This design was run with modified .lib files in place of the original ASAP7 PDK's. Gate delays, capacitances and power were changed (see the excerpt below), so these are not the results of the original ASAP7. The PDK's .lef, .gds and wire RC files are unchanged.

## config.mk

```make
export PLATFORM = asap7
export DESIGN_NAME = pcs_apb_cfg_master_flat
export DESIGN_NICKNAME = d
export VERILOG_FILES = /design/src/rtl/pcs_apb_cfg_pkg.sv /design/src/rtl/pcs_apb_cfg_master_if.sv /design/src/rtl/pcs_apb_cfg_master.sv /design/src/flat_wrapper.sv
export SDC_FILE = /design/constraint.sdc
export NUM_CORES = 1
export LEC_CHECK = 0
export ABC_AREA = 1
export ABC_CLOCK_PERIOD_IN_PS = 830
export BUFFER_PORTS_ARGS = -buffer_cell BUFx2_ASAP7_75t_R
export CAP_MARGIN = 15
export CORE_MARGIN = 1.2
export CORE_UTILIZATION = 62
export CORNER = TC
export CTS_CLUSTER_DIAMETER = 25
export DETAILED_ROUTE_END_ITERATION = 12
export PLACE_DENSITY = 0.92
export SYNTH_ARGS = -nofsm -noshare
export SYNTH_HDL_FRONTEND = slang
export SYNTH_SLANG_ARGS = --single-unit
export TC_NLDM_LIB_FILES = /design/modified/asap7sc7p5t_AO_RVT_TT_nldm_211120.lib /design/modified/asap7sc7p5t_INVBUF_RVT_TT_nldm_220122.lib /design/modified/asap7sc7p5t_OA_RVT_TT_nldm_211120.lib /design/modified/asap7sc7p5t_SIMPLE_RVT_TT_nldm_211120.lib /design/modified/asap7sc7p5t_SEQ_RVT_TT_nldm_220123.lib
```

## constraint.sdc

```tcl
# times in ps, capacitances in fF
create_clock -name i_free_clk -period 830 [get_ports i_free_clk]
set_input_delay 166 -clock i_free_clk [delete_from_list [all_inputs] [get_ports i_free_clk]]
set_output_delay 166 -clock i_free_clk [all_outputs]
set_load 0.5 [all_outputs]
```

## src/rtl/pcs_apb_cfg_pkg.sv

```systemverilog
// ----------------------------------------------------------------------------
// pcs_apb_cfg_pkg
// Shared types for the Base-R core configuration APB initiator: the command
// opcode encoding seen on cmd_op and the initiator's FSM state encoding.
// No ports (package).
// ----------------------------------------------------------------------------
package pcs_apb_cfg_pkg;

    typedef enum logic [1:0] {
        OP_WR   = 2'b00,
        OP_RD   = 2'b01,
        OP_POLL = 2'b10,
        OP_ILL  = 2'b11
    } cmd_op_t;

    typedef enum logic [2:0] {
        ST_IDLE,
        ST_SETUP,
        ST_ACCESS,
        ST_CHECK,
        ST_GAP,
        ST_RESP
    } state_t;

endpackage

```

## src/rtl/pcs_apb_cfg_master_if.sv

```systemverilog
// ----------------------------------------------------------------------------
// pcs_apb_cfg_master_if
// Bundles the command/response handshake and the APB3 configuration bus of
// pcs_apb_cfg_master.
//   master modport : the initiator's view (commands in, APB driven out)
//   slave  modport : the environment's view (command source + APB responder)
// Signals:
//   cmd_valid/cmd_ready/cmd_op/cmd_addr/cmd_wdata/cmd_mask : command channel
//   rsp_valid/rsp_rdata/rsp_err                            : response pulse
//   busy                                                   : initiator not idle
//   core_psel/core_penable/core_pwrite/core_paddr/core_pwdata/core_prdata : APB
// ----------------------------------------------------------------------------
interface pcs_apb_cfg_master_if #(
    parameter int ADDR_W = 16,
    parameter int DATA_W = 32
) ();
    logic              cmd_valid;
    logic              cmd_ready;
    logic [1:0]        cmd_op;
    logic [ADDR_W-1:0] cmd_addr;
    logic [DATA_W-1:0] cmd_wdata;
    logic [DATA_W-1:0] cmd_mask;

    logic              rsp_valid;
    logic [DATA_W-1:0] rsp_rdata;
    logic              rsp_err;
    logic              busy;

    logic              core_psel;
    logic              core_penable;
    logic              core_pwrite;
    logic [ADDR_W-1:0] core_paddr;
    logic [DATA_W-1:0] core_pwdata;
    logic [DATA_W-1:0] core_prdata;

    modport master (
        input  cmd_valid, cmd_op, cmd_addr, cmd_wdata, cmd_mask, core_prdata,
        output cmd_ready, rsp_valid, rsp_rdata, rsp_err, busy,
               core_psel, core_penable, core_pwrite, core_paddr, core_pwdata
    );

    modport slave (
        output cmd_valid, cmd_op, cmd_addr, cmd_wdata, cmd_mask, core_prdata,
        input  cmd_ready, rsp_valid, rsp_rdata, rsp_err, busy,
               core_psel, core_penable, core_pwrite, core_paddr, core_pwdata
    );
endinterface

```

## src/rtl/pcs_apb_cfg_master.sv

```systemverilog
// ----------------------------------------------------------------------------
// pcs_apb_cfg_master
// APB3 initiator for the Base-R core configuration port. Accepts one command
// at a time (write, read, poll-until-match with timeout), runs it as
// fixed-length APB transfers (no PREADY) and returns one response pulse.
// Ports:
//   i_free_clk : sole clock
//   ext_rst_n  : asynchronous active-low reset, clears every output
//   bus        : pcs_apb_cfg_master_if.master (command, response, APB)
// ----------------------------------------------------------------------------
module pcs_apb_cfg_master
    import pcs_apb_cfg_pkg::*;
#(
    parameter int ADDR_W        = 16,
    parameter int DATA_W        = 32,
    parameter int ACCESS_CYCLES = 1,
    parameter int POLL_TRIES    = 1024,
    parameter int POLL_GAP      = 16
) (
    input  logic                 i_free_clk,
    input  logic                 ext_rst_n,
    pcs_apb_cfg_master_if.master bus
);

    localparam int ACC_W = $clog2(ACCESS_CYCLES + 1);
    localparam int GAP_W = $clog2(POLL_GAP + 1);
    localparam int TRY_W = $clog2(POLL_TRIES + 1);

    localparam logic [ACC_W-1:0] ACC_LAST = ACC_W'(ACCESS_CYCLES - 1);
    localparam logic [GAP_W-1:0] GAP_LAST = GAP_W'(POLL_GAP - 1);
    localparam logic [TRY_W-1:0] TRY_LAST = TRY_W'(POLL_TRIES - 1);

    state_t            state;
    cmd_op_t           op_q;
    logic [DATA_W-1:0] wdata_q;
    logic [DATA_W-1:0] mask_q;
    logic [DATA_W-1:0] rdata_q;
    logic [ACC_W-1:0]  acc_cnt;
    logic [GAP_W-1:0]  gap_cnt;
    logic [TRY_W-1:0]  tries;

    // Only the masked bits of the last poll read have to equal the expected value.
    logic poll_hit;
    assign poll_hit = ((rdata_q ^ wdata_q) & mask_q) == '0;

    // NOTE: every output is a flop set alongside the state it belongs to, so
    // each branch assigns the values the *next* state must present.
    // NOTE: sequential state uses non-blocking assignments only; a blocking
    // assignment here would let later statements see half-updated state.
    always_ff @(posedge i_free_clk or negedge ext_rst_n) begin
        if (!ext_rst_n) begin
            state             <= ST_IDLE;
            op_q              <= OP_WR;
            wdata_q           <= '0;
            mask_q            <= '0;
            rdata_q           <= '0;
            acc_cnt           <= '0;
            gap_cnt           <= '0;
            tries             <= '0;
            // cmd_ready stays low in reset and rises on the first clock after.
            bus.cmd_ready     <= 1'b0;
            bus.rsp_valid     <= 1'b0;
            bus.rsp_rdata     <= '0;
            bus.rsp_err       <= 1'b0;
            bus.busy          <= 1'b0;
            bus.core_psel     <= 1'b0;
            bus.core_penable  <= 1'b0;
            bus.core_pwrite   <= 1'b0;
            bus.core_paddr    <= '0;
            bus.core_pwdata   <= '0;
        end else begin
            case (state)
                ST_IDLE: begin
                    bus.cmd_ready <= 1'b1;
                    if (bus.cmd_valid && bus.cmd_ready) begin
                        op_q          <= cmd_op_t'(bus.cmd_op);
                        wdata_q       <= bus.cmd_wdata;
                        mask_q        <= bus.cmd_mask;
                        tries         <= '0;
                        bus.cmd_ready <= 1'b0;
                        bus.busy      <= 1'b1;
                        if (cmd_op_t'(bus.cmd_op) == OP_ILL) begin
                            // Illegal op: answer at once, never touch the APB.
                            state         <= ST_RESP;
                            bus.rsp_valid <= 1'b1;
                            bus.rsp_err   <= 1'b1;
                            bus.rsp_rdata <= '0;
                        end else begin
                            // Address/data/direction are loaded once here and
                            // held for every transfer of this command.
                            state            <= ST_SETUP;
                            bus.core_psel    <= 1'b1;
                            bus.core_penable <= 1'b0;
                            bus.core_paddr   <= bus.cmd_addr;
                            bus.core_pwdata  <= bus.cmd_wdata;
                            bus.core_pwrite  <= (cmd_op_t'(bus.cmd_op) == OP_WR);
                        end
                    end
                end

                ST_SETUP: begin
                    state            <= ST_ACCESS;
                    bus.core_penable <= 1'b1;
                    acc_cnt          <= '0;
                end

                ST_ACCESS: begin
                    if (acc_cnt == ACC_LAST) begin
                        bus.core_psel    <= 1'b0;
                        bus.core_penable <= 1'b0;
                        if (op_q != OP_WR) begin
                            rdata_q <= bus.core_prdata;
                        end
                        if (op_q == OP_POLL) begin
                            state <= ST_CHECK;
                        end else begin
                            // rdata_q is loading on this same edge, so the
                            // read response takes the bus value directly.
                            state         <= ST_RESP;
                            bus.rsp_valid <= 1'b1;
                            bus.rsp_err   <= 1'b0;
                            bus.rsp_rdata <= (op_q == OP_RD) ? bus.core_prdata : '0;
                        end
                    end else begin
                        acc_cnt <= acc_cnt + ACC_W'(1);
                    end
                end

                ST_CHECK: begin
                    if (poll_hit || tries == TRY_LAST) begin
                        state         <= ST_RESP;
                        bus.rsp_valid <= 1'b1;
                        bus.rsp_err   <= !poll_hit;
                        bus.rsp_rdata <= rdata_q;
                    end else begin
                        state   <= ST_GAP;
                        tries   <= tries + TRY_W'(1);
                        gap_cnt <= '0;
                    end
                end

                ST_GAP: begin
                    if (gap_cnt == GAP_LAST) begin
                        state         <= ST_SETUP;
                        bus.core_psel <= 1'b1;
                    end else begin
                        gap_cnt <= gap_cnt + GAP_W'(1);
                    end
                end

                ST_RESP: begin
                    state         <= ST_IDLE;
                    bus.rsp_valid <= 1'b0;
                    bus.rsp_err   <= 1'b0;
                    bus.busy      <= 1'b0;
                    bus.cmd_ready <= 1'b1;
                end

                default: begin
                    state <= ST_IDLE;
                end
            endcase
        end
    end

endmodule

```

## src/flat_wrapper.sv

```systemverilog
// flat-port wrapper written by rule: the top's interface ports become plain ports
module pcs_apb_cfg_master_flat import pcs_apb_cfg_pkg::*;
#(
    parameter int ADDR_W        = 16,
    parameter int DATA_W        = 32,
    parameter int ACCESS_CYCLES = 1,
    parameter int POLL_TRIES    = 1024,
    parameter int POLL_GAP      = 16
)
  (i_free_clk, ext_rst_n, bus_cmd_valid, bus_cmd_op, bus_cmd_addr, bus_cmd_wdata, bus_cmd_mask, bus_core_prdata, bus_cmd_ready, bus_rsp_valid, bus_rsp_rdata, bus_rsp_err, bus_busy, bus_core_psel, bus_core_penable, bus_core_pwrite, bus_core_paddr, bus_core_pwdata);
  pcs_apb_cfg_master_if #(.ADDR_W(ADDR_W), .DATA_W(DATA_W)) bus_i ();
  input  logic i_free_clk;
  input  logic ext_rst_n;
  input wire logic [$bits(bus_i.cmd_valid)-1:0] bus_cmd_valid;
  input wire logic [$bits(bus_i.cmd_op)-1:0] bus_cmd_op;
  input wire logic [$bits(bus_i.cmd_addr)-1:0] bus_cmd_addr;
  input wire logic [$bits(bus_i.cmd_wdata)-1:0] bus_cmd_wdata;
  input wire logic [$bits(bus_i.cmd_mask)-1:0] bus_cmd_mask;
  input wire logic [$bits(bus_i.core_prdata)-1:0] bus_core_prdata;
  output wire logic [$bits(bus_i.cmd_ready)-1:0] bus_cmd_ready;
  output wire logic [$bits(bus_i.rsp_valid)-1:0] bus_rsp_valid;
  output wire logic [$bits(bus_i.rsp_rdata)-1:0] bus_rsp_rdata;
  output wire logic [$bits(bus_i.rsp_err)-1:0] bus_rsp_err;
  output wire logic [$bits(bus_i.busy)-1:0] bus_busy;
  output wire logic [$bits(bus_i.core_psel)-1:0] bus_core_psel;
  output wire logic [$bits(bus_i.core_penable)-1:0] bus_core_penable;
  output wire logic [$bits(bus_i.core_pwrite)-1:0] bus_core_pwrite;
  output wire logic [$bits(bus_i.core_paddr)-1:0] bus_core_paddr;
  output wire logic [$bits(bus_i.core_pwdata)-1:0] bus_core_pwdata;
  assign bus_i.cmd_valid = bus_cmd_valid;
  assign bus_i.cmd_op = bus_cmd_op;
  assign bus_i.cmd_addr = bus_cmd_addr;
  assign bus_i.cmd_wdata = bus_cmd_wdata;
  assign bus_i.cmd_mask = bus_cmd_mask;
  assign bus_i.core_prdata = bus_core_prdata;
  assign bus_cmd_ready = bus_i.cmd_ready;
  assign bus_rsp_valid = bus_i.rsp_valid;
  assign bus_rsp_rdata = bus_i.rsp_rdata;
  assign bus_rsp_err = bus_i.rsp_err;
  assign bus_busy = bus_i.busy;
  assign bus_core_psel = bus_i.core_psel;
  assign bus_core_penable = bus_i.core_penable;
  assign bus_core_pwrite = bus_i.core_pwrite;
  assign bus_core_paddr = bus_i.core_paddr;
  assign bus_core_pwdata = bus_i.core_pwdata;
  pcs_apb_cfg_master #(.ADDR_W(ADDR_W), .DATA_W(DATA_W), .ACCESS_CYCLES(ACCESS_CYCLES), .POLL_TRIES(POLL_TRIES), .POLL_GAP(POLL_GAP)) u_core (.i_free_clk(i_free_clk), .ext_rst_n(ext_rst_n), .bus(bus_i));
endmodule
```

## asap7_excerpts/config.mk

```make
# From asap7/config.mk (excerpt)
# The design's config.mk overrides what is set with ?=.
export DONT_USE_CELLS          = *x1p*_ASAP7* *xp*_ASAP7*
export DONT_USE_CELLS          += SDF* ICG*
export MIN_ROUTING_LAYER       ?= M2
export MIN_CLK_ROUTING_LAYER   ?= M4
export MAX_ROUTING_LAYER       ?= M7
```

## asap7_excerpts/tech.lef

```lef
# From asap7/lef/asap7_tech_1x_201209.lef (excerpt)
LAYER M2
  TYPE ROUTING ;
  DIRECTION HORIZONTAL ;
  WIDTH 0.018 ;
  PITCH 0.045 0.036 ;
END M2
LAYER M3
  TYPE ROUTING ;
  DIRECTION VERTICAL ;
  PITCH 0.036 ;
  WIDTH 0.018 ;
END M3
LAYER M4
  TYPE ROUTING ;
  DIRECTION HORIZONTAL ;
  PITCH 0.048 ;
  WIDTH 0.024 ;
END M4
LAYER M5
  TYPE ROUTING ;
  DIRECTION VERTICAL ;
  PITCH 0.048 ;
  WIDTH 0.024 ;
END M5
LAYER M6
  TYPE ROUTING ;
  DIRECTION HORIZONTAL ;
  PITCH 0.064 ;
  WIDTH 0.032 ;
END M6
LAYER M7
  TYPE ROUTING ;
  DIRECTION VERTICAL ;
  PITCH 0.064 ;
  WIDTH 0.032 ;
  TYPE ROUTING ;
  DIRECTION VERTICAL ;
END M7
# From asap7/lef/asap7sc7p5t_28_R_1x_220121a.lef (excerpt)
SITE asap7sc7p5t
  CLASS CORE ;
  SIZE 0.054 BY 0.270 ;
END asap7sc7p5t
```

## asap7_excerpts/setRC.tcl

```tcl
# From asap7/setRC.tcl (excerpt)
# kohm/um and fF/um, for estimates until the routed wires are extracted.
set_layer_rc -layer M2 -resistance 4.62311E-02 -capacitance 1.84542E-01
set_layer_rc -layer M3 -resistance 3.63251E-02 -capacitance 1.53955E-01
set_layer_rc -layer M4 -resistance 2.03083E-02 -capacitance 1.89434E-01
set_layer_rc -layer M5 -resistance 1.93005E-02 -capacitance 1.71593E-01
set_layer_rc -layer M6 -resistance 1.18619E-02 -capacitance 1.76146E-01
set_layer_rc -layer M7 -resistance 1.25311E-02 -capacitance 1.47030E-01
set_wire_rc -signal -resistance 3.23151E-02 -capacitance 1.73323E-01
set_wire_rc -clock -resistance 5.13971E-02 -capacitance 1.44549E-01
```

## asap7_excerpts/modified/cells.lib

```liberty
/* Modified .lib (not the original ASAP7 values) */
/* An excerpt, not the whole library; the values are the modified ones that the flow read. It holds,
   for a selection of cell families, the type with the most instances after synthesis (run 1). Some
   cells of the worst setup path after synthesis (run 1) are included. Some of that path's arcs have
   their delay table, with only the index points near the path's slews and loads. Further tables are
   examples, with their first few index points only. Units and nominal conditions, the same in each
   file, are given once. Everything else is left out. */
/* /design/modified/asap7sc7p5t_AO_RVT_TT_nldm_211120.lib (modified) */
library (asap7sc7p5t_AO_RVT_TT_nldm_211120) {
  delay_model : table_lookup;
  capacitive_load_unit (1,ff);
  leakage_power_unit : "1pW";
  time_unit : "1ps";
  voltage_unit : "1V";
  input_threshold_pct_fall : 50;
  input_threshold_pct_rise : 50;
  nom_voltage : 0.7;
  output_threshold_pct_fall : 50;
  output_threshold_pct_rise : 50;
  slew_lower_threshold_pct_fall : 10;
  slew_lower_threshold_pct_rise : 10;
  slew_upper_threshold_pct_fall : 90;
  slew_upper_threshold_pct_rise : 90;
  lu_table_template (delay_template_7x7_x1) {
    variable_1 : input_net_transition;
    variable_2 : total_output_net_capacitance;
  }
  power_lut_template (power_template_7x7_x1) {
    variable_1 : input_transition_time;
    variable_2 : total_output_net_capacitance;
  }
  cell (AO21x1_ASAP7_75t_R) {
    area : 0.08748;
    leakage_power () {
      value : 149.24;
    }
    pin (Y) {
      direction : output;
      function : "(A1 * A2) + (B)";
      timing () {
        related_pin : "A2";
        timing_sense : positive_unate;
        timing_type : combinational;
        cell_rise (delay_template_7x7_x1) {
          index_1 ("40, 80");
          index_2 ("0.72, 1.44");
          values ( \
            "35.0754, 39.7586", \
            "42.7949, 47.5459" \
          );
        }
      }
      internal_power () {
        related_pin : "B";
        when : "(!A1 * !A2)";
        rise_power (power_template_7x7_x1) {
          index_1 ("5, 10, 20");
          index_2 ("0.72, 1.44");
          values ( \
            "0.131394, 0.136664", \
            "0.125986, 0.130958", \
            "0.120687, 0.124878" \
          );
        }
      }
    }
    pin (A1) {
      direction : input;
      capacitance : 0.533784;
    }
    pin (A2) {
      direction : input;
      capacitance : 0.547219;
    }
    pin (B) {
      direction : input;
      capacitance : 0.547908;
    }
  }
}
/* /design/modified/asap7sc7p5t_INVBUF_RVT_TT_nldm_220122.lib (modified) */
library (asap7sc7p5t_INVBUF_RVT_TT_nldm_211120) {
  lu_table_template (delay_template_7x7_x1) {
    variable_1 : input_net_transition;
    variable_2 : total_output_net_capacitance;
  }
  cell (BUFx2_ASAP7_75t_R) {
    area : 0.0729;
    leakage_power () {
      value : 96.8625;
    }
    pin (Y) {
      direction : output;
      function : "A";
      timing () {
        related_pin : "A";
        timing_sense : positive_unate;
        timing_type : combinational;
        cell_rise (delay_template_7x7_x1) {
          index_1 ("20, 40");
          index_2 ("2.88, 5.76, 11.52");
          values ( \
            "31.8938, 39.4189, 53.7999", \
            "38.8, 46.4036, 60.8461" \
          );
        }
      }
    }
    pin (A) {
      direction : input;
      capacitance : 0.528936;
    }
  }
  cell (INVx1_ASAP7_75t_R) {
    area : 0.04374;
    leakage_power () {
      value : 57.2979;
    }
    pin (Y) {
      direction : output;
      function : "!A";
      timing () {
        related_pin : "A";
        timing_sense : negative_unate;
        timing_type : combinational;
        cell_rise (delay_template_7x7_x1) {
          index_1 ("40, 80, 160, 320");
          index_2 ("1.44, 2.88, 5.76");
          values ( \
            "21.5265, 29.3655, 41.5604", \
            "29.2482, 40.2903, 56.4924", \
            "39.8369, 55.1834, 77.7616", \
            "54.1243, 75.1494, 106.966" \
          );
        }
      }
    }
    pin (A) {
      direction : input;
      capacitance : 0.737714;
    }
  }
}
/* /design/modified/asap7sc7p5t_OA_RVT_TT_nldm_211120.lib (modified) */
library (asap7sc7p5t_OA_RVT_TT_nldm_211120) {
  lu_table_template (delay_template_7x7_x1) {
    variable_1 : input_net_transition;
    variable_2 : total_output_net_capacitance;
  }
  cell (OA21x2_ASAP7_75t_R) {
    area : 0.10206;
    leakage_power () {
      value : 112.028;
    }
    pin (Y) {
      direction : output;
      function : "(A1 * B) + (A2 * B)";
      timing () {
        related_pin : "A1";
        timing_sense : positive_unate;
        timing_type : combinational;
        cell_rise (delay_template_7x7_x1) {
          index_1 ("5, 10, 20");
          index_2 ("1.44, 2.88, 5.76");
          values ( \
            "27.5557, 32.3736, 40.7359", \
            "29.5426, 34.3572, 42.7091", \
            "33.8672, 38.6087, 46.9753" \
          );
        }
      }
    }
    pin (A1) {
      direction : input;
      capacitance : 0.554684;
    }
    pin (A2) {
      direction : input;
      capacitance : 0.584891;
    }
    pin (B) {
      direction : input;
      capacitance : 0.572654;
    }
  }
}
/* /design/modified/asap7sc7p5t_SIMPLE_RVT_TT_nldm_211120.lib (modified) */
library (asap7sc7p5t_SIMPLE_RVT_TT_nldm_211120) {
  lu_table_template (delay_template_7x7_x1) {
    variable_1 : input_net_transition;
    variable_2 : total_output_net_capacitance;
  }
  power_lut_template (power_template_7x7_x1) {
    variable_1 : input_transition_time;
    variable_2 : total_output_net_capacitance;
  }
  cell (AND2x2_ASAP7_75t_R) {
    area : 0.08748;
    leakage_power () {
      value : 136.305;
    }
    pin (Y) {
      direction : output;
      function : "(A * B)";
      timing () {
        related_pin : "A";
        timing_sense : positive_unate;
        timing_type : combinational;
        cell_rise (delay_template_7x7_x1) {
          index_1 ("5, 10, 20");
          index_2 ("1.44, 2.88, 5.76");
          values ( \
            "29.6286, 35.0921, 44.5844", \
            "31.4755, 36.9225, 46.4514", \
            "34.9955, 40.4331, 49.9377" \
          );
        }
      }
    }
    pin (A) {
      direction : input;
      capacitance : 0.454326;
    }
    pin (B) {
      direction : input;
      capacitance : 0.494743;
    }
  }
  cell (NAND2x1_ASAP7_75t_R) {
    area : 0.08748;
    leakage_power () {
      value : 54.7413;
    }
    pin (Y) {
      direction : output;
      function : "(!A) + (!B)";
      timing () {
        related_pin : "A";
        timing_sense : negative_unate;
        timing_type : combinational;
        cell_rise (delay_template_7x7_x1) {
          index_1 ("5, 10");
          index_2 ("2.88, 5.76");
          values ( \
            "24.8596, 39.7599", \
            "27.1911, 42.1022" \
          );
        }
      }
      internal_power () {
        related_pin : "B";
        rise_power (power_template_7x7_x1) {
          index_1 ("5, 10");
          index_2 ("0.72, 1.44, 2.88");
          values ( \
            "0.213285, 0.221769, 0.228641", \
            "0.204894, 0.211541, 0.21923" \
          );
        }
      }
    }
    pin (A) {
      direction : input;
      capacitance : 0.861459;
    }
    pin (B) {
      direction : input;
      capacitance : 0.861588;
    }
  }
  cell (NOR2x1_ASAP7_75t_R) {
    area : 0.08748;
    leakage_power () {
      value : 56.6233;
    }
    pin (Y) {
      direction : output;
      function : "(!A * !B)";
      timing () {
        related_pin : "A";
        timing_sense : negative_unate;
        timing_type : combinational;
        cell_fall (delay_template_7x7_x1) {
          index_1 ("20, 40, 80, 160");
          index_2 ("5.76, 11.52");
          values ( \
            "51.5148, 82.8899", \
            "63.4781, 95.3921", \
            "85.3994, 119.763", \
            "116.099, 161.546" \
          );
        }
      }
    }
    pin (A) {
      direction : input;
      capacitance : 0.881197;
    }
    pin (B) {
      direction : input;
      capacitance : 0.895118;
    }
  }
  cell (OR3x1_ASAP7_75t_R) {
    area : 0.08748;
    leakage_power () {
      value : 115.58;
    }
    pin (Y) {
      direction : output;
      function : "(A) + (B) + (C)";
      timing () {
        related_pin : "A";
        timing_sense : positive_unate;
        timing_type : combinational;
        cell_rise (delay_template_7x7_x1) {
          index_1 ("5, 10, 20");
          index_2 ("0.72, 1.44, 2.88");
          values ( \
            "15.4335, 18.9834, 25.7296", \
            "17.3773, 20.9205, 27.6774", \
            "20.7123, 24.2641, 31.0284" \
          );
        }
      }
    }
    pin (A) {
      direction : input;
      capacitance : 0.485037;
    }
    pin (B) {
      direction : input;
      capacitance : 0.453511;
    }
    pin (C) {
      direction : input;
      capacitance : 0.453745;
    }
  }
  cell (TIEHIx1_ASAP7_75t_R) {
    area : 0.04374;
    leakage_power () {
      value : 0.605015;
    }
    pin (H) {
      direction : output;
      function : "1";
    }
  }
  cell (XOR2x1_ASAP7_75t_R) {
    area : 0.17496;
    leakage_power () {
      value : 157.808;
    }
    pin (Y) {
      direction : output;
      function : "(A * !B) + (!A * B)";
      timing () {
        related_pin : "A";
        timing_sense : positive_unate;
        timing_type : combinational;
        when : "!B";
        cell_rise (delay_template_7x7_x1) {
          index_1 ("5, 10, 20");
          index_2 ("0.72, 1.44, 2.88");
          values ( \
            "19.9398, 23.5971, 30.4082", \
            "21.9233, 25.5089, 32.3422", \
            "25.6524, 29.2021, 36.0121" \
          );
        }
      }
    }
    pin (A) {
      direction : input;
      capacitance : 1.73166;
    }
    pin (B) {
      direction : input;
      capacitance : 1.73574;
    }
  }
}
/* /design/modified/asap7sc7p5t_SEQ_RVT_TT_nldm_220123.lib (modified) */
library (asap7sc7p5t_SEQ_RVT_TT_nldm_220123) {
  lu_table_template (delay_template_7x7) {
    variable_1 : input_net_transition;
    variable_2 : total_output_net_capacitance;
  }
  power_lut_template (passive_power_template_7x1) {
    variable_1 : input_transition_time;
  }
  cell (DFFASRHQNx1_ASAP7_75t_R) {
    area : 0.37908;
    leakage_power () {
      value : 184.675;
    }
    pin (QN) {
      direction : output;
      function : "IQN";
      timing () {
        related_pin : "CLK";
        timing_sense : non_unate;
        timing_type : rising_edge;
        cell_rise (delay_template_7x7) {
          index_1 ("5, 10, 20");
          index_2 ("0.72, 1.44");
          values ( \
            "57.9532, 63.814", \
            "59.9021, 65.761", \
            "63.6937, 69.5722" \
          );
        }
      }
    }
    pin (CLK) {
      direction : input;
      capacitance : 0.564737;
      internal_power () {
        when : "(!D * !RESETN * !SETN * !QN)";
        rise_power (passive_power_template_7x1) {
          index_1 ("5, 10, 20");
          values ( \
            "0.416542, 0.412008, 0.404396" \
          );
        }
      }
    }
    pin (D) {
      direction : input;
      capacitance : 0.685248;
    }
    pin (RESETN) {
      direction : input;
      capacitance : 0.902544;
    }
    pin (SETN) {
      direction : input;
      capacitance : 1.31693;
    }
    ff (IQN,IQNN) {
      clear : "!SETN";
      clocked_on : "CLK";
      next_state : "!D";
      preset : "!RESETN";
    }
  }
}
```

The following results are with the modified .lib, not the original.
## Cells and area after synthesis (run 1), for the excerpt's cell types

Instances and area:

| library cell | count | area (sq um) |
|---|---|---|
| NAND2x1 | 239 | 20.908 |
| DFFASRHQNx1 | 204 | 77.332 |
| INVx1 | 177 | 7.742 |
| AO21x1 | 126 | 11.022 |
| NOR2x1 | 102 | 8.923 |
| BUFx2 | 38 | 2.770 |
| AND2x2 | 37 | 3.237 |
| OA21x2 | 34 | 3.470 |
| XOR2x1 | 18 | 3.149 |
| OR3x1 | 13 | 1.137 |
| TIEHIx1 | 1 | 0.044 |
| other types (15) | 153 | 17.919 |
| total | 1,142 | 157.654 |

## Cell delays on the worst setup path before layout (run 1)

Ideal clock, no wire load.

- Path type: input-to-reg
- Input arrival: 166.0 ps

Arcs:

| library cell | arc | edges | input slew (ps) | fanout | load capacitance (fF) | cell delay (ps) |
|---|---|---|---|---|---|---|
| NAND2x1 | A to Y | fall to rise | 0.0 | 4 | 3.10 | 23.7 |
| NOR2x1 | A to Y | rise to fall | 44.1 | 10 | 5.88 | 66.4 |
| INVx1 | A to Y | fall to rise | 83.1 | 2 | 1.78 | 32.3 |
| BUFx2 | A to Y | rise to rise | 37.6 | 10 | 5.57 | 45.1 |
| BUFx2 | A to Y | rise to rise | 35.7 | 10 | 6.72 | 47.3 |
| AO21x1 | A2 to Y | rise to rise | 41.8 | 1 | 0.69 | 35.2 |

- Data arrival time: 416.0 ps
- Required time: 801.9 ps
- Setup slack: 385.9 ps

The following results are with the modified .lib, not the original.
==> run summary, run 1 <==
Walking the worst path, the cells encountered are INVx1, OR3x1, INVx1, BUFx3, AOI21x1, BUFx3, NAND2x1, NAND2x2. Once the floorplan was initialized, standard cells occupied 63.4% of the core. STA classifies the critical path endpoint as a flip-flop. Summed over all cells, the static leakage comes to 0.0965 uW. The largest single stage delay on the critical path is 113 ps. The total net switching power was 587 uW. The row count was 58; the cell count after synthesis was 1142. In this run, the combinational gates consume 41.2% of the power. For the worst setup path, the data required time is 946 ps.

The tools report the design internal power as 1290 uW. The number of antenna diodes in the final layout is 0. The average cell area after synthesis is 0.138 sq um, and the via count of the first global-routing pass is 10.6k. Routability-driven placement finished with a final weighted congestion of 0.559. Along the worst path, the maximum fanout reaches 47. The total power divided by cell area was 9920 nW/um^2; the die height was 18.3 microns.

Buffers added to address setup during post-CTS repair amount to 0. The number of warnings printed during yosys synthesis was 1; the M2 routed wirelength after detailed routing was 996 microns. The count of endpoints failing setup in the final report came out at 0. In this run the deepest clock path goes through 3 buffers. The tools report the largest voltage drop on the vdd net as 0.00583 V. Once detail routing completed, the nets flagged for antenna violations numbered 0. Summed over all layers, the routed wires come to 3360 microns. Of the cells placed in the final design, the portion with a size suffix greater than 1 is 25.4%.

Setup repair after global routing left no endpoint under its margin. After filler insertion, the fill cell instance count of the layout stands at 1164. The logs give 699 ps for the critical path arrival and 11.1 ps for the post-route clock skew. The netlist area before placement came out at 158 sq um.

In this run, the clock network consumes 16.0% of the power. The run gives 42.7% as the relative contribution of sequential cells to total power. After the first detailed-routing iteration, the DRC count stood at 302. The setup TNS came out at 0 ps.

After detailed routing, the M3 layer carries 1690 microns of wire. Dividing the detail-routed wire length by the instance count gives 2.01 microns. The tools report the hold violation count in the final report as 0. The pin count of the biggest net entering global routing is 106. The worst path needs 582 ps of the cycle, external delays included.

Across every metal layer, demand over resource in global routing totals 12.0%. The flow ran to the end, and the final reports show no timing, DRC or antenna violations. TritonCTS created 27 clock buffers.

For the pin with the worst max-slew slack, the measured transition is 314 ps. Summing the sequential cell areas from Yosys gives 49.1% of the chip area. For this design, the CTS-stage hold fixing added 0 buffers. The worst setup path is of the reg -> reg kind. Switching part of the total power: 31.3%. TritonCTS built the clock tree.

For this run, the share of the core covered by cells in the final layout is 75.9%. The number of synthesized register bits was 204. The top-level port count was 204. After synthesis, the most frequently instantiated cells are NAND2x1_ASAP7_75t_R (239), DFFASRHQNx1_ASAP7_75t_R (204), INVx1_ASAP7_75t_R (177), AO21x1_ASAP7_75t_R (126), NOR2x1_ASAP7_75t_R (102).

STA classifies the critical path startpoint as a flip-flop. The final layout contains 1654 nets. The clock slew seen by the registers of the worst setup and hold paths came out at 21 ps. The first TritonRoute pass finished after 4 iterations.

The most common cell in the netlist is NAND2x1_ASAP7_75t_R. Max-cap violations in this run came to 0. For this run, asynchronously set or reset flops after synthesis account for 100%.

Summed over all layers, the global routing overflow is 0. In the synthesized netlist the dominant register cell turns out to be DFFASRHQNx1_ASAP7_75t_R. The run gives 11.0k as the overall via count from detail_route. The highest clock rate came out at 1720 MHz. The largest individual stage delay along the critical path comes from the cell AOI21x1_ASAP7_75t_R. Port buffering added 203 buffers. For the routed wire length on M4, the log shows 528 microns.

For the max-slew violation count, the log shows 0. The die boundary width came out at 18.3 microns. After synthesis, the cell types taking the most area are DFFASRHQNx1_ASAP7_75t_R (49%), NAND2x1_ASAP7_75t_R (13%), AO21x1_ASAP7_75t_R (7.0%). The tools report the core area as 249 sq um. The first global-routing pass estimated 5360 microns of wire. In this run the worst hold path is classified as in -> async. The number of different library cells used by synthesis comes to 26. In this run, post-CTS repair resized a total of 0 instances. The worst relative slew slack was 1.99%. Detailed placement finished with a half-perimeter wire length of 2460 microns.

The highest metal layer carrying signal wires in the routed design is M5. The run gives 204 as the number of sinks on the clock net. The cell sitting at the root of the clock tree is a BUFx4_ASAP7_75t_R. Number of H-tree levels: 1. For the worst-skew pair, the clock arrives at the later sink with an insertion delay of 127 ps. The die covers 337 sq um. In the routed layout, each cell is associated on average with a via count of 6.55. The share of synthesized area in the top cell type comes to 49.1%. The final worst-path cycle share came out at 70.2%. Summed over all instances, the cell type with the most area after synthesis is DFFASRHQNx1_ASAP7_75t_R.

Synthesis-to-finish area growth: 19.8%. In the routed design, unresolved DRC markers number 0.
## registers in the layout, indices dropped and copies added (netlist names), 2 cells and up
name / count
u_core.rdata_q: 32
u_core.bus.core_paddr: 16
u_core.state: 3
u_core.mask_q: 32
u_core.tries: 11
u_core.wdata_q: 32
u_core.op_q: 2
u_core.bus.rsp_rdata: 32
u_core.gap_cnt: 5
u_core.bus.core_pwdata: 32
## area by class of cell
cell class	count	area (sq um)	share of cell area [%]
sequential	204	77.3	41.0
multi-input combinational	696	67.5	35.7
timing repair buffer	215	16.1	8.51
tie	204	8.92	4.73
inverter	189	8.47	4.49
clock buffer	48	7.04	3.73
tap	116	3.38	1.79
clock inverter	1	0.102	0.0541
## per-layer routing
metal | vias up | track usage (%)
M1 | 4085 | -
M5 | 0 | 3.02
M3 | 907 | 24.8
M2 | 5824 | 26.2
M7 | - | 0
M6 | 0 | 0
M4 | 148 | 4.74
## cells in the final DEF (no fill, tap or decap), drive strengths merged, types with 6 or more instances in the layout
| cell type | netlist | layout |
|---|---|---|
| AND2 | 37 | 37 |
| AND3 | 13 | 13 |
| AO21 | 126 | 126 |
| AO32 | 32 | 32 |
| AOI21 | 23 | 23 |
| BUF | 52 | 263 |
| DFFASRHQN | 204 | 204 |
| INV | 189 | 190 |
| NAND2 | 273 | 273 |
| NOR2 | 105 | 105 |
| OA21 | 34 | 34 |
| OAI21 | 9 | 9 |
| OR2 | 6 | 6 |
| OR3 | 13 | 13 |
| TIEHI | 1 | 204 |
| XOR2 | 20 | 20 |
## path summary, 6_finish.rpt
path,startpoint,end,slack [ps],depth (start not counted)
min in group i_free_clk,u_core.gap_cnt[4]$_DFFE_PN0P_,u_core.gap_cnt[4]$_DFFE_PN0P_,67,1
worst min register to register,u_core.gap_cnt[4]$_DFFE_PN0P_,u_core.gap_cnt[4]$_DFFE_PN0P_,67,1
worst max-delay path,u_core.state[2]$_DFFE_PN0P_,u_core.bus.rsp_rdata[29]$_DFFE_PN0P_,248,8
worst max register to register,u_core.state[2]$_DFFE_PN0P_,u_core.bus.rsp_rdata[29]$_DFFE_PN0P_,248,8
max in group asynchronous,ext_rst_n,u_core.rdata_q[3]$_DFFE_PN0P_,531,2
worst min-delay path,ext_rst_n,u_core.bus.rsp_rdata[17]$_DFFE_PN0P_,47,1
## cells by family (layout without fill, tap and decap cells)
group | count (synthesis) | count (layout) | synth area share [%]
buffers and inverters | 241 | 453 | 8.11
and+or+nand+nor | 450 | 450 | 26.5
AOI/OAI and AO/OA | 226 | 226 | 14.1
other | 1 | 204 | 0.0277
xor gates and xnor gates | 20 | 20 | 2.20
DFF | 204 | 204 | 49.1
## power by group through the flow
| stage | combinational (uW) | sequential [uW] | clock (uW) |
|---|---|---|---|
| 2_1_floorplan | 643 | 799 | 0 |
| 3_3_place_gp | 755 | 808 | 0 |
| 3_5_place_dp | 768 | 812 | 0 |
| 4_1_cts | 772 | 800 | 300 |
| 5_1_grt | 809 | 808 | 310 |
| 6_report | 773 | 801 | 300 |
## worst max-delay path, delay by kind of cell (launching register included)
family	cells	cell delay [ps]
compound gates	1	113
buf+inv	4	227
simple gates	3	138
flops	1	77
## through the flow
| step | instance area, sq um | power (uW) | setup WS, ps | hold WS, ps | instances |
|---|---|---|---|---|---|
| 2_1_floorplan | 167 | 1440 | 386 | 63.6 | 1345 |
| 3_3_place_gp | 182 | 1560 | 260 | 65.7 | 1624 |
| 3_5_place_dp | 182 | 1580 | 255 | 66.4 | 1624 |
| 4_1_cts | 189 | 1870 | 255 | 67.0 | 1673 |
| 5_1_grt | 189 | 1930 | 230 | 50.3 | 1673 |
| 6_report | 189 | 1870 | 248 | 47.4 | 1673 |
(Power assumes the default switching activity.)
==> run 2, diff against run 1 <==
--- a/config.mk
+++ b/config.mk
@@ -6,15 +6,15 @@
 export NUM_CORES = 1
 export LEC_CHECK = 0
 export ABC_AREA = 1
-export ABC_CLOCK_PERIOD_IN_PS = 830
+export ABC_CLOCK_PERIOD_IN_PS = 480
 export BUFFER_PORTS_ARGS = -buffer_cell BUFx2_ASAP7_75t_R
 export CAP_MARGIN = 15
 export CORE_MARGIN = 1.2
-export CORE_UTILIZATION = 62
+export CORE_UTILIZATION = 52
 export CORNER = TC
 export CTS_CLUSTER_DIAMETER = 25
 export DETAILED_ROUTE_END_ITERATION = 12
-export PLACE_DENSITY = 0.92
+export PLACE_DENSITY = 0.83
 export SYNTH_ARGS = -nofsm -noshare
 export SYNTH_HDL_FRONTEND = slang
 export SYNTH_SLANG_ARGS = --single-unit
==> constraint.sdc (replaced) <==
# times in ps, capacitances in fF
create_clock -name i_free_clk -period 480 [get_ports i_free_clk]
set_input_delay 96 -clock i_free_clk [delete_from_list [all_inputs] [get_ports i_free_clk]]
set_output_delay 96 -clock i_free_clk [all_outputs]
set_load 0.5 [all_outputs]
The following results are with the modified .lib, not the original.
==> run 2 against run 1 <==
Clock skew down 2.1 ps. Largest power group unchanged. Highest routed layer unchanged. Critical path type unchanged. Die area up 17%. Fmax up 26%. Flip-flop and latch count unchanged.
==> run summary, run 2 (same netlist as run 1, synthesis figures left out) <==
Global-route wire length before repair: 5470 microns. The logs give 63 for the row count and 46.5% for the worst relative slew slack. The run finished with clean final reports. Counting the fill cells in the layout gives 1464. For this design the static power due to leakage is 0.103 uW. For the count of endpoints failing setup in the final report, the log shows 0. The tools report the via count of the first global-routing pass as 10.6k. The startpoint kind of the worst setup timing path was a flip-flop. Of the cells placed in the final design, the portion with a size suffix greater than 1 is 29.8%. The max-slew violation count came out at 0. The tools report the data required time at the worst endpoint as 580 ps.

The congestion estimate from routability-driven global placement came to 0.572. Buffers placed on the I/O ports in this run total 203. The detailed-router iteration count before antenna repair is 4.

Total power divided by cell area: 16500 nW/um^2. Buffers added to address setup during post-CTS repair amount to 0. Cells fill 66.9% of the core in the end. Clock-pin slew was measured on the worst setup and hold paths at 20 ps.

The biggest cell delay along the critical path is 88 ps, and the maximum fanout encountered on the critical timing path is 21. The number of H-tree levels is 1. The clock root buffer master is BUFx4_ASAP7_75t_R. The synthesis-to-finish area growth was 25.0%.

The worst setup path is captured at a flip-flop. Critical path's top delay family: simple AND/OR/NAND/NOR gates. The number of sinks on the clock net is 204, and the core area is 295 sq um.

For this block, the initial DRC count from the detailed router was 307. The die height was 19.8 microns; the hold violation count in the final report was 0. The M2 routed wirelength after detailed routing came out at 1150 microns.

The multi-input combinational cells in the finished layout cover a total of 67.5 sq um. Setup repair after global routing left no endpoint under its margin. The die area was 393 sq um. The storage element area is 77.3 sq um, and the routed wire length on M4 is 486 microns. Global routing consumed, over all layers together, 10.7% of the routing resources. Traced cell by cell, the critical path runs through NOR2x2, NAND3x2, OR4x2, NOR2x2, AOI21x1, AOI21x1, BUFx6f, NAND2x1, NAND2x2.

For this run, the top clock speed supported by timing is 2170 MHz. Wires add up to 3550 microns. The setup TNS is 0 ps. Across the VDD grid, the largest voltage drop is 0.00593 V. Counting the buffers created by CTS gives 27. Between clock sinks in the finished design, the worst skew comes to 8.96 ps. TritonCTS built the clock tree.

The via count normalized by instance count is 6.49. The critical setup path kind was reg -> reg. The top-level port count came out at 204. The buffering stage count on the worst path with inverters included came out at 1.

Slowest cell on the critical path: DFFASRHQNx1_ASAP7_75t_R. The clock latency at the later pin of the worst-skew pair is 126 ps. The tools report the critical path arrival as 562 ps. The logs give 11.6k for the overall via count from detail_route and 0 for the total overflow reported by the global router. Measured along the x axis, the die boundary spans 19.8 microns. The run gives 101 as the pin count of the biggest net entering global routing. The logs give 0 for the DRC violation count after routing and 53.5% for the starting density of the core. The logs give 2550 microns for the half-perimeter wire length after placement and 0 for the number of antenna-violating nets in the routed design.

The transition time at the pin with the least slew margin was 171 ps; the final worst-path cycle share was 96.2%. Leaving out fill and tap cells, the most frequent cell in the layout is BUFx2_ASAP7_75t_R. The run gives 0 as the antenna diode count.

Minimum period implied by the final worst setup slack: 462 ps. The min-delay analysis places its worst path in the category in -> reg. In the detailed route, the total length drawn on M3 is 1750 microns.

The tools report the clock tree buffer depth as 3. The detailed-route wire length per cell works out to 1.99 microns. For the max capacitance violation total, the log shows 0.

The net count of the finished layout came out at 1759. Leaving out fill and tap cells, the most frequent cells in the layout are BUFx2_ASAP7_75t_R (294), NAND2x1_ASAP7_75t_R (239), DFFASRHQNx1_ASAP7_75t_R (204), TIEHIx1_ASAP7_75t_R (204), INVx1_ASAP7_75t_R (176).
## run 2: cell types whose count changed in the layout (fill, tap and decap cells not counted)
cell / change
BUFx6f_ASAP7_75t_R: +7
INVx5_ASAP7_75t_R: -1
BUFx4f_ASAP7_75t_R: +1
BUFx4_ASAP7_75t_R: -3
BUFx24_ASAP7_75t_R: +1
BUFx2_ASAP7_75t_R: +92
BUFx3_ASAP7_75t_R: +1
INVx2_ASAP7_75t_R: +1
## run 2: power breakdown
| group | internal, uW | leakage, uW | total, uW | switching [uW] |
|---|---|---|---|---|
| combinational | 740 | 0.0756 | 1380 | 639 |
| sequential | 1200 | 0.0218 | 1390 | 182 |
| clock | 281 | 0.00601 | 481 | 200 |
## run 2: layout make-up
cell class,count,share of cell area [%]
clock buffers,42,3.20
inverters,189,4.30
clock inverters,1,0.0296
multi-input cells,696,34.2
repair buffers,320,12.6
well taps,126,1.86
tie cells,204,4.53
flip-flops and latches,204,39.2
## run 2: worst paths after layout
kind | slack [ps] | cells after the start | from | end
hold / removal | 5 | 2 | bus_core_prdata[20] | u_core.rdata_q[20]$_DFFE_PN0P_
min in group asynchronous | 10 | 2 | ext_rst_n | u_core.bus.rsp_rdata[17]$_DFFE_PN0P_
setup / recovery | 18 | 9 | u_core.tries[1]$_DFFE_PN0P_ | u_core.bus.rsp_rdata[25]$_DFFE_PN0P_
hold reg to reg | 66 | 1 | u_core.gap_cnt[4]$_DFFE_PN0P_ | u_core.gap_cnt[4]$_DFFE_PN0P_
max in group asynchronous | 328 | 3 | ext_rst_n | u_core.bus.core_pwdata[4]$_DFFE_PN0P_
setup reg to reg | 18 | 9 | u_core.tries[1]$_DFFE_PN0P_ | u_core.bus.rsp_rdata[25]$_DFFE_PN0P_
## run 2: per-layer routing
metal	vias to the layer above	part of all wire, %	global-route usage, %
M5	0	4.6	2.45
M4	151	14	3.51
M7	-	0	0
M6	0	0	0
M1	4287	-	-
M3	907	49	22.0
M2	6216	32	24.5
## run 2: what timing repair did
item                       4_1_cts  5_1_grt
hold endpoints to repair       108       65
hold buffers                    40       52
resized for setup                0        2
setup endpoints to repair        0        8
## run 2: metrics by stage
step	hold WS, ps	cells	instance area [sq um]	power (uW)	setup slack, ps
2_1_floorplan	63.6	1345	167	2490	51.1
3_3_place_gp	65.4	1647	184	2740	30.0
3_5_place_dp	66.8	1647	184	2760	21.5
4_1_cts	0.0154	1730	193	3240	14.9
5_1_grt	0.135	1782	197	3340	6.38
6_report	4.59	1782	197	3250	18.4
==> run 3, diff against run 2 <==
--- a/config.mk
+++ b/config.mk
@@ -6,15 +6,15 @@
 export NUM_CORES = 1
 export LEC_CHECK = 0
 export ABC_AREA = 1
-export ABC_CLOCK_PERIOD_IN_PS = 480
+export ABC_CLOCK_PERIOD_IN_PS = 588
 export BUFFER_PORTS_ARGS = -buffer_cell BUFx2_ASAP7_75t_R
 export CAP_MARGIN = 15
 export CORE_MARGIN = 1.2
-export CORE_UTILIZATION = 52
+export CORE_UTILIZATION = 62
 export CORNER = TC
 export CTS_CLUSTER_DIAMETER = 25
 export DETAILED_ROUTE_END_ITERATION = 12
-export PLACE_DENSITY = 0.83
+export PLACE_DENSITY = 0.92
 export SYNTH_ARGS = -nofsm -noshare
 export SYNTH_HDL_FRONTEND = slang
 export SYNTH_SLANG_ARGS = --single-unit
==> constraint.sdc (replaced) <==
# times in ps, capacitances in fF
create_clock -name i_free_clk -period 588 [get_ports i_free_clk]
set_input_delay 117.6 -clock i_free_clk [delete_from_list [all_inputs] [get_ports i_free_clk]]
set_output_delay 117.6 -clock i_free_clk [all_outputs]
set_load 0.5 [all_outputs]
The following results are with the modified .lib, not the original.
==> run 3 against run 2 <==
Global-route usage up 0.92 points. Non-clock buffer count down 98. Worst setup slack better by 75 ps. Utilization up 9.5 points. Total power down 18%. Sequential power down 19%. Combinational power down 20%. Final cell count down 5.7%. Count of clock-buffer cells in the layout up 5. Largest power group unchanged.
==> run summary, run 3 (same netlist as run 1, synthesis figures left out) <==
Leaving out fill and tap cells, the most frequent cell in the layout is NAND2x1_ASAP7_75t_R. The total clock buffers created by CTS is 27. Summing all multi-input logic gate instances after layout gives 67.5 sq um.

Together, buffers and inverters on the worst path number 4. Detailed routing placed a total of 506 microns of wire on M4. In this run the tightest slew margin relative to its limit is 26.4%. After clock tree synthesis, the repair step resized 0 gates. For the pin with the worst max-slew slack, the measured transition is 235 ps. For this design, the slowest cell found on the critical path is BUFx3_ASAP7_75t_R. The detailed-router iteration count before antenna repair was 4; the aggregate routed wire length was 3320 microns. The row count was 58; the via count normalized by instance count was 6.57. For the hold violation count in the final report, the log shows 0.

IR analysis of the VDD net gives a maximum drop of 0.00688 V. Summed over all failing endpoints, the final setup total negative slack is 0 ps. The kind of end point of the critical path is a flip-flop. After filler insertion, the fill cell instance count of the layout stands at 1127. STA puts the critical path data arrival time at 611 ps. In this run the horizontal extent of the chip is 18.3 microns. Of the available clock period, the critical path in the final layout requires 84.0%.

The biggest cell delay along the critical path was 81 ps; the DRC violation count after routing was 0. The clock drives 204 sinks. Critical setup path kind: reg -> reg. For this run, the total global-route usage over all layers was measured as 11.6%. The fraction of final layout cells sized beyond drive strength 1 came out at 25.7%. The first global-routing pass estimated 5190 microns of wire. The routability-driven placement congestion ratio is 0.564, and the detailed-route wire length per cell is 1.98 microns. Derived from the worst setup path, the maximum achievable clock frequency is 2020 MHz. Origin of the worst setup path: u_core.state[2]$_DFFE_PN0P_. The min-delay analysis places its worst path in the category in -> reg.

The post-route worst setup slack is 93.8 ps, and the die area is 337 sq um. The run gives 131 ps as the clock latency at the later pin of the worst-skew pair. Setup repair after global routing left no endpoint under its margin. Number of H-tree levels: 1. Summed over all layers, the global routing overflow is 0. The number of setup buffers added after CTS is 0.

Max-cap violations in this run came to 0. The repair_antennas step left the layout with diodes totalling 0. TritonCTS built the clock tree. Startpoint kind of the worst setup timing path: a flip-flop. The half-perimeter wire length after placement was 2460 microns. The routed design uses 1620 microns of M3 wire. The sequential cells in the finished layout cover a total of 77.3 sq um.

Clock-pin slew was measured on the worst setup and hold paths at 22 ps. After layout, the minimum clock period comes to 494 ps. In the final routing, the length of wire on M2 measures 1030 microns. Max-slew violation count: 0. In the layout the commonest cells are NAND2x1_ASAP7_75t_R (239), DFFASRHQNx1_ASAP7_75t_R (204), TIEHIx1_ASAP7_75t_R (204). After the last flow step, the layout net total stands at 1661.

The run finished with clean final reports. Clock skew on the completed layout was measured at 10.9 ps. The area growth from synthesis to layout is 20.4%.

The critical path's top delay family is buffers and inverters. Along the worst path, the maximum fanout reaches 47. The run gives 76.3% as the utilization of the core after routing. The run gives 705 ps as the data required time at the worst endpoint. In this run the critical register-to-register path is launched from u_core.state[2]$_DFFE_PN0P_. The leakage power of the design is 0.0979 uW, and the number of DRC markers after the initial detailed-route iteration is 222.

In this run the power density over the cells is 14000 nW/um^2. Setup violations remaining at the end of the flow were counted as 0. From bottom edge to top edge, the die measures 18.3 microns. The pre-CTS setup slack is 110 ps. The count of nets left with antenna violations once routing finished came out at 0. The via count of the first global-routing pass is 10.3k, and the starting density of the core is 63.4%.

For the pin count of the biggest net entering global routing, the log shows 101. The startpoint identified for the worst hold timing path is bus_cmd_addr[12]. The signal on the critical path passes through INVx1, OR3x1, INVx1, BUFx3, AOI21x1, BUFx3, NAND2x1, NAND2x2. The clock passes through at most 3 buffers.

During I/O placement, the number of pins put on the boundary was 204. The core area was 249 sq um. The clock root buffer master was BUFx4_ASAP7_75t_R. Input and output buffers added on the ports amount to 203. For the overall via count from detail_route, the log shows 11.0k.
## run 3: cell count changes in the layout (fill, tap and decap cells not counted)
cell                change
BUFx6f_ASAP7_75t_R      +1
BUFx24_ASAP7_75t_R      -1
BUFx2_ASAP7_75t_R      -91
BUFx4f_ASAP7_75t_R      -1
BUFx4_ASAP7_75t_R       -2
INVx5_ASAP7_75t_R       +1
BUFx3_ASAP7_75t_R       +1
## run 3: power breakdown
| group | internal [uW] | total, uW | switching, uW |
|---|---|---|---|
| registers | 982 | 1130 | 146 |
| logic | 582 | 1100 | 513 |
| clock network | 260 | 431 | 171 |
| total | 1820 | 2660 | 831 |
## run 3: repair_timing
item                                    in CTS  in global routing
endpoints found under the setup margin       0                  0
hold buffers                                 1                  0
hold endpoints to repair                    12                  0
## run 3: path summary, 6_finish.rpt
kind / end / slack (ps) / cells after the start
min: u_core.bus.core_paddr[12]$_DFFE_PN0P_ / 16 / 2
max: u_core.bus.rsp_rdata[0]$_DFFE_PN0P_ / 94 / 8
max reg2reg: u_core.bus.rsp_rdata[0]$_DFFE_PN0P_ / 94 / 8
min reg2reg: u_core.gap_cnt[4]$_DFFE_PN0P_ / 66 / 1
min in group asynchronous: u_core.bus.core_pwdata[16]$_DFFE_PN0P_ / 18 / 2
max in group asynchronous: u_core.gap_cnt[4]$_DFFE_PN0P_ / 399 / 3
## run 3: routing by layer
metal | vias to the layer above | track usage, % | part of all wire, %
M6 | 0 | 0 | 0
M2 | 5866 | 26.1 | 31
M4 | 140 | 4.21 | 15
M1 | 4098 | - | -
M5 | 0 | 3.41 | 4.9
M3 | 930 | 23.5 | 49
M7 | - | 0 | 0
## run 3: cell type report
cell class | count | share of cell area, %
clock inverter | 2 | 0.0845
timing repair buffer | 222 | 8.90
tie | 204 | 4.70
tap | 116 | 1.78
clock buffer | 47 | 3.75
sequential | 204 | 40.7
inverter | 189 | 4.46
multi-input combinational | 696 | 35.6
## run 3: stage by stage
| step | hold WS [ps] | area [sq um] | cells | total power (uW) |
|---|---|---|---|---|
| floorplan | 63.6 | 167 | 1345 | 2040 |
| global placement | 65.5 | 182 | 1630 | 2210 |
| detailed placement | 66.4 | 182 | 1630 | 2230 |
| CTS | 14.1 | 190 | 1680 | 2650 |
| global route | 8.59 | 190 | 1680 | 2730 |
| finish | 16.0 | 190 | 1680 | 2660 |
